==> config.mk <==
export PLATFORM = ihp-sg13g2
export DESIGN_NAME = uart_rx
export DESIGN_NICKNAME = d
export VERILOG_FILES = /design/src/rtl/uart_rx.sv
export SDC_FILE = /design/constraint.sdc
export NUM_CORES = 1
export LEC_CHECK = 0
export ABC_AREA = 1
export BUFFER_PORTS_ARGS = -buffer_cell sg13g2_buf_2
export CORE_MARGIN = 17
export CORE_UTILIZATION = 43
export CTS_CLUSTER_SIZE = 6
export DETAILED_ROUTE_END_ITERATION = 6
export MAX_ROUTING_LAYER = Metal4
export PLACE_DENSITY = 0.6
export REMOVE_ABC_BUFFERS = 1
export SLEW_MARGIN = 20
export SYNTH_ARGS = -nofsm -noshare
export SYNTH_HDL_FRONTEND = slang
export SYNTH_SLANG_ARGS = --single-unit
==> constraint.sdc <==
create_clock -name sysclk -period 1.15 [get_ports sysclk]
set_clock_uncertainty 0.15 [all_clocks]
set_input_delay 0.23 -clock sysclk [delete_from_list [all_inputs] [get_ports sysclk]]
set_output_delay 0.23 -clock sysclk [all_outputs]
set_load 0.05 [all_outputs]
==> src/rtl/uart_rx.sv <==
// rtl/uart_rx.sv - 8N1 UART receiver with mid-bit sampling, glitch rejection and framing-error reporting
module uart_rx #(
   parameter int CLKS_PER_BIT = 1085,
   parameter int DATA_WIDTH   = 8
) (
   input  logic                  sysclk,
   input  logic                  i_rst_n,
   input  logic                  i_rx_en,
   input  logic                  i_rx_serial,
   output logic [DATA_WIDTH-1:0] o_rx_byte,
   output logic                  o_rx_dv,
   output logic                  o_rx_frame_err,
   output logic                  o_rx_busy
);

   localparam int CW = (CLKS_PER_BIT > 1) ? $clog2(CLKS_PER_BIT) : 1;
   localparam int BW = (DATA_WIDTH > 1) ? $clog2(DATA_WIDTH) : 1;
   localparam int H  = (CLKS_PER_BIT - 1) / 2;

   localparam logic [CW-1:0] HALF_CNT = CW'(H);
   localparam logic [CW-1:0] LAST_CNT = CW'(CLKS_PER_BIT - 1);
   localparam logic [BW-1:0] LAST_IDX = BW'(DATA_WIDTH - 1);

   typedef enum logic [2:0] {
      ST_IDLE,
      ST_START,
      ST_DATA,
      ST_STOP,
      ST_WAIT_HIGH
   } state_t;

   state_t                  state_q, state_d;
   logic                    sync1_q, sync1_d;
   logic                    rx_s_q, rx_s_d;
   logic [CW-1:0]           clk_cnt_q, clk_cnt_d;
   logic [BW-1:0]           bit_idx_q, bit_idx_d;
   logic [DATA_WIDTH-1:0]   shift_q, shift_d;
   logic [DATA_WIDTH-1:0]   byte_q, byte_d;
   logic                    dv_q, dv_d;
   logic                    err_q, err_d;

   // Synchroniser resets high so a low pin at reset release needs two clocks to look like a start.
   always_comb begin
      sync1_d = i_rx_serial;
      rx_s_d  = sync1_q;
   end

   always_comb begin
      state_d   = state_q;
      clk_cnt_d = clk_cnt_q;
      bit_idx_d = bit_idx_q;
      shift_d   = shift_q;
      byte_d    = byte_q;
      dv_d      = 1'b0;
      err_d     = 1'b0;

      if (!i_rx_en) begin
         state_d   = ST_IDLE;
         clk_cnt_d = '0;
         bit_idx_d = '0;
      end else begin
         case (state_q)
            ST_IDLE: begin
               clk_cnt_d = '0;
               bit_idx_d = '0;
               if (!rx_s_q) state_d = ST_START;
            end

            ST_START: begin
               if (clk_cnt_q == HALF_CNT) begin
                  clk_cnt_d = '0;
                  state_d   = rx_s_q ? ST_IDLE : ST_DATA;
               end else begin
                  clk_cnt_d = clk_cnt_q + 1'b1;
               end
            end

            ST_DATA: begin
               if (clk_cnt_q == LAST_CNT) begin
                  clk_cnt_d          = '0;
                  shift_d[bit_idx_q] = rx_s_q;
                  if (bit_idx_q == LAST_IDX) begin
                     bit_idx_d = '0;
                     state_d   = ST_STOP;
                  end else begin
                     bit_idx_d = bit_idx_q + 1'b1;
                  end
               end else begin
                  clk_cnt_d = clk_cnt_q + 1'b1;
               end
            end

            // Leaving at mid-stop-bit lets a directly following start bit be caught.
            ST_STOP: begin
               if (clk_cnt_q == LAST_CNT) begin
                  clk_cnt_d = '0;
                  if (rx_s_q) begin
                     byte_d  = shift_q;
                     dv_d    = 1'b1;
                     state_d = ST_IDLE;
                  end else begin
                     err_d   = 1'b1;
                     state_d = ST_WAIT_HIGH;
                  end
               end else begin
                  clk_cnt_d = clk_cnt_q + 1'b1;
               end
            end

            ST_WAIT_HIGH: begin
               if (rx_s_q) state_d = ST_IDLE;
            end

            default: state_d = ST_IDLE;
         endcase
      end
   end

   always_ff @(posedge sysclk or negedge i_rst_n) begin
      if (!i_rst_n) begin
         state_q   <= ST_IDLE;
         sync1_q   <= 1'b1;
         rx_s_q    <= 1'b1;
         clk_cnt_q <= '0;
         bit_idx_q <= '0;
         shift_q   <= '0;
         byte_q    <= '0;
         dv_q      <= 1'b0;
         err_q     <= 1'b0;
      end else begin
         state_q   <= state_d;
         sync1_q   <= sync1_d;
         rx_s_q    <= rx_s_d;
         clk_cnt_q <= clk_cnt_d;
         bit_idx_q <= bit_idx_d;
         shift_q   <= shift_d;
         byte_q    <= byte_d;
         dv_q      <= dv_d;
         err_q     <= err_d;
      end
   end

   assign o_rx_byte      = byte_q;
   assign o_rx_dv        = dv_q;
   assign o_rx_frame_err = err_q;
   assign o_rx_busy      = (state_q != ST_IDLE);

endmodule

==> summary.log <==
INFO  outcome        outcome=finished, violations left
INFO  drt            dr.max_layer_used=Metal4
INFO  sta            setup_slack=-0.0543ns
INFO  global_route   grt_pass1_vias=1834
INFO  outcome        failing_checks=negative setup slack
INFO  drt            post_drt_wl_per_cell=20.6um
INFO  global_route   wire_length_of_the_first_global_routing_pass=10500um
INFO  drt            post-route-drc-count=0
INFO  flow_run       maxCapViolCount=0
INFO  drt            dr_wl_metal3=2840um
INFO  floorplanning  io_pins=15
INFO  sta            timing_hold_violations_final=0
INFO  logic_synthesis synth_seq_area_share=53.0%
INFO  place          post_placement_cell_count=299
INFO  drt            firstDrtPassIters=4
INFO  power_and_ir_drop power.density_cell_area=705nW/um^2
INFO  global_route   antenna_found_initial=0
INFO  logic_synthesis synthesis.area_per_instance=15.0squm
INFO  setup_path     reg2reg_from=state_q[2]
INFO  finish         area.growth.synth_to_final=34.0%
INFO  sta            final_cycle_utilization_of_the_critical_path=105%
INFO  clock_network  clock_tree.root_cell=sg13g2_buf_4
INFO  clock_network  htreeDepth=3
INFO  finish         antenna-diode-count=0
INFO  floorplanning  dieHeight=123um
INFO  drt            detailroute.via_count=1796
INFO  drt            route.antenna.remaining_nets=0
INFO  clock_network  path_clk_slew=0.05ns
INFO  floorplanning  initial_utilization=44.3%
INFO  setup_path     start_kind=register
INFO  finish         fin_util=59.3%
INFO  sta            rsz_0062_raised_after_global_routing=true
INFO  setup_path     reg2reg_setup_slack=-0.05ns
INFO  setup_path     criticalPathCategory=reg2reg
INFO  setup_path     setup.worst_path.end_class=register
INFO  floorplanning  design.die.area=15200squm
INFO  sta            drv_fanout=0
INFO  drt            metal4_wirelength=380um
INFO  sta            drv_slew=0
INFO  drt            routedLengthmetal2=3530um
INFO  logic_synthesis yosys.cell_types.count=22
INFO  power_and_ir_drop leakage=0.215uW
INFO  setup_path     critPathMaxFanout=8
INFO  clock_network  clk_latency=0.23ns
INFO  floorplanning  number_of_core_rows=23
INFO  finish         final-instance-count-excl-fill=328
INFO  logic_synthesis syn-instance-count=228
INFO  floorplanning  dieWidth=123um
INFO  setup_path     arrival=1.16ns
INFO  logic_synthesis syn-cell-area=3420squm
INFO  sta            finalHoldWorstSlack=0.0468ns
INFO  clock_network  clockBufferDepth=2
INFO  power_and_ir_drop ir_drop=0.00831V
INFO  place          place_ws=-0.0924ns
INFO  logic_synthesis yosys_register_bits=37
INFO  min_path       timing.hold.worst_path_depth=0
INFO  place          gp_routability_congestion=0.578
INFO  min_path       hold_wc_path_type=reg2reg
INFO  min_path       worst_hold_startpoint=rx_s_d
INFO  finish         layout-drive-gt1-share=33.8%
INFO  place          hpwl=4620um
INFO  global_route   grt_max_degree=9
INFO  drt            detail_route.wirelength=6740um
INFO  floorplanning  nWellTaps=0
INFO  place          portBuffers=14
INFO  setup_path     worstRegToRegCells=7
INFO  drt            detail_route.iter0.violations=120
INFO  setup_path     critPathRequiredTime=1.10ns
INFO  sta            max_clock_freq=0.830GHz
INFO  clock_network  cts_inserted_buffers=9
INFO  setup_path     capture_instance_of_the_worst_register_to_register_path=o_rx_byte[2]
INFO  sta            tightest_slew=0.216ns
INFO  global_route   globalRoute.totalOverflow=0
INFO  floorplanning  floorplan.core_area=7720squm
INFO  clock_network  clock-sinks=37
INFO  sta            fin_crit=1.20ns
INFO  global_route   grtUsageTotal=8.69%
INFO  finish         design.final.nets=331
INFO  sta            timing.final.setup_violations=18
INFO  clock_network  clock_tree_from_tritoncts=built
INFO  min_path       min_delay_worst_endpoint=rx_s_q
INFO  drt            avgViaCountPerCell=5.48
INFO  logic_synthesis ys_warn_count=1
INFO  sta            slew_headroom=91.4%
synthesized netlist by cell type:
cell type	n	area [sq um]
sg13g2_nor2_2	1	10.9
sg13g2_o21ai_1	16	145
sg13g2_nand2_2	1	10.9
sg13g2_nand3_1	13	118
sg13g2_buf_1	3	21.8
sg13g2_a221oi_1	1	14.5
sg13g2_buf_4	1	14.5
sg13g2_nand2b_1	4	36.3
sg13g2_nor3_2	1	16.3
sg13g2_nor2b_1	2	18.1
sg13g2_dfrbpq_1	37	1810
sg13g2_a21oi_1	14	127
sg13g2_nor3_1	6	54.4
sg13g2_xnor2_1	3	43.5
sg13g2_nand4_1	5	54.4
sg13g2_inv_1	26	142
sg13g2_mux2_1	7	127
sg13g2_buf_8	1	23.6
sg13g2_nand2_1	57	414
sg13g2_inv_2	3	21.8
sg13g2_nor4_1	1	10.9
sg13g2_nor2_1	25	181
per-layer routing:
layer,GRT usage [%],vias to the layer above
Metal5,-,-
Metal4,0,0
Metal3,9.73,63
Metal2,16.0,769
Metal1,-,964
cells by family (layout without fill, tap and decap cells):
family                 after synthesis  in the layout  share of synthesized area, %
AND/OR/NAND/NOR                    116            116                          27.1
XOR/XNOR                             3              3                          1.27
buffers and inverters               34            134                          6.53
flip-flops                          37             37                          53.0
multiplexers                         7              7                          3.72
AO/OA/AOI/OAI                       31             31                          8.39
layout make-up:
type,count,area [sq um]
inverter,29,178
clock buffer,9,131
fill,439,3140
sequential,37,1830
multi-input combinational,157,1580
clock inverter,3,16.3
timing repair buffer,93,842
sequential cells by signal, indices dropped and copies added (netlist names):
name and cells:
clk_cnt_q 11, o_rx_byte 8, shift_q 8, bit_idx_q 3
state_q 3, o_rx_dv 1, o_rx_frame_err 1, rx_s_d 1
rx_s_q 1
worst max-delay path, stage by stage (launching register included):
cell and delay (ns):
sg13g2_dfrbpq_2 0.21, sg13g2_buf_2 0.10, sg13g2_nor3_2 0.14, sg13g2_inv_2 0.06, sg13g2_nor3_2 0.08, sg13g2_nand2_2 0.10
sg13g2_buf_8 0.11, sg13g2_mux2_1 0.14
power by group:
part | switching, uW | total (uW) | internal [uW]
logic | 451 | 805 | 354
registers | 23.0 | 1830 | 1810
clock network | 296 | 591 | 294
total | 771 | 3230 | 2460
how the worst max path moves through the flow:
stage | cells past startpoint | slack, ns | to | start
after floorplan | 6 | -0.11 | o_rx_byte[0] | clk_cnt_q[2]
after global placement | 9 | -0.09 | clk_cnt_q[10] | clk_cnt_q[3]
after detailed placement | 9 | -0.09 | clk_cnt_q[10] | clk_cnt_q[3]
after CTS | 6 | -0.03 | shift_q[2] | clk_cnt_q[3]
after global routing | 8 | -0.14 | clk_cnt_q[5] | clk_cnt_q[8]
final | 7 | -0.05 | o_rx_byte[2] | state_q[2]
placed cells by master, fill, tap and decap left out, types with 3 or more instances in the layout:
cell type,instances
sg13g2_xnor2_1,3
sg13g2_buf_1,59
sg13g2_inv_1,23
sg13g2_nor2_1,9
sg13g2_mux2_1,7
sg13g2_nand2_1,36
sg13g2_buf_8,6
sg13g2_nor2_2,17
sg13g2_o21ai_1,16
sg13g2_nor3_2,6
sg13g2_nand4_1,5
sg13g2_inv_2,8
sg13g2_a21oi_1,11
sg13g2_nand2b_1,4
sg13g2_a21oi_2,3
sg13g2_dfrbpq_1,27
sg13g2_buf_2,25
sg13g2_nand3_1,13
sg13g2_buf_4,11
sg13g2_nand2_2,22
sg13g2_dfrbpq_2,10
metrics by stage:
stage / setup TNS [ns] / cell area [sq um] / total power (uW)
floorplan: -0.922 / 3360 / 2130
global placement: -0.863 / 3960 / 2330
detailed placement: -1.06 / 3960 / 2330
CTS: -0.0999 / 4390 / 3100
global route: -2.84 / 4580 / 3370
finish: -0.622 / 4580 / 3230
what timing repair did:
action	CTS	global route
gates resized for setup	35	47
endpoints found under the setup margin	28	36
setup buffers	15	1
endpoints found under the hold margin	1	0
pin swaps	11	27
hold buffers	1	0
(Power assumes the default switching activity.)
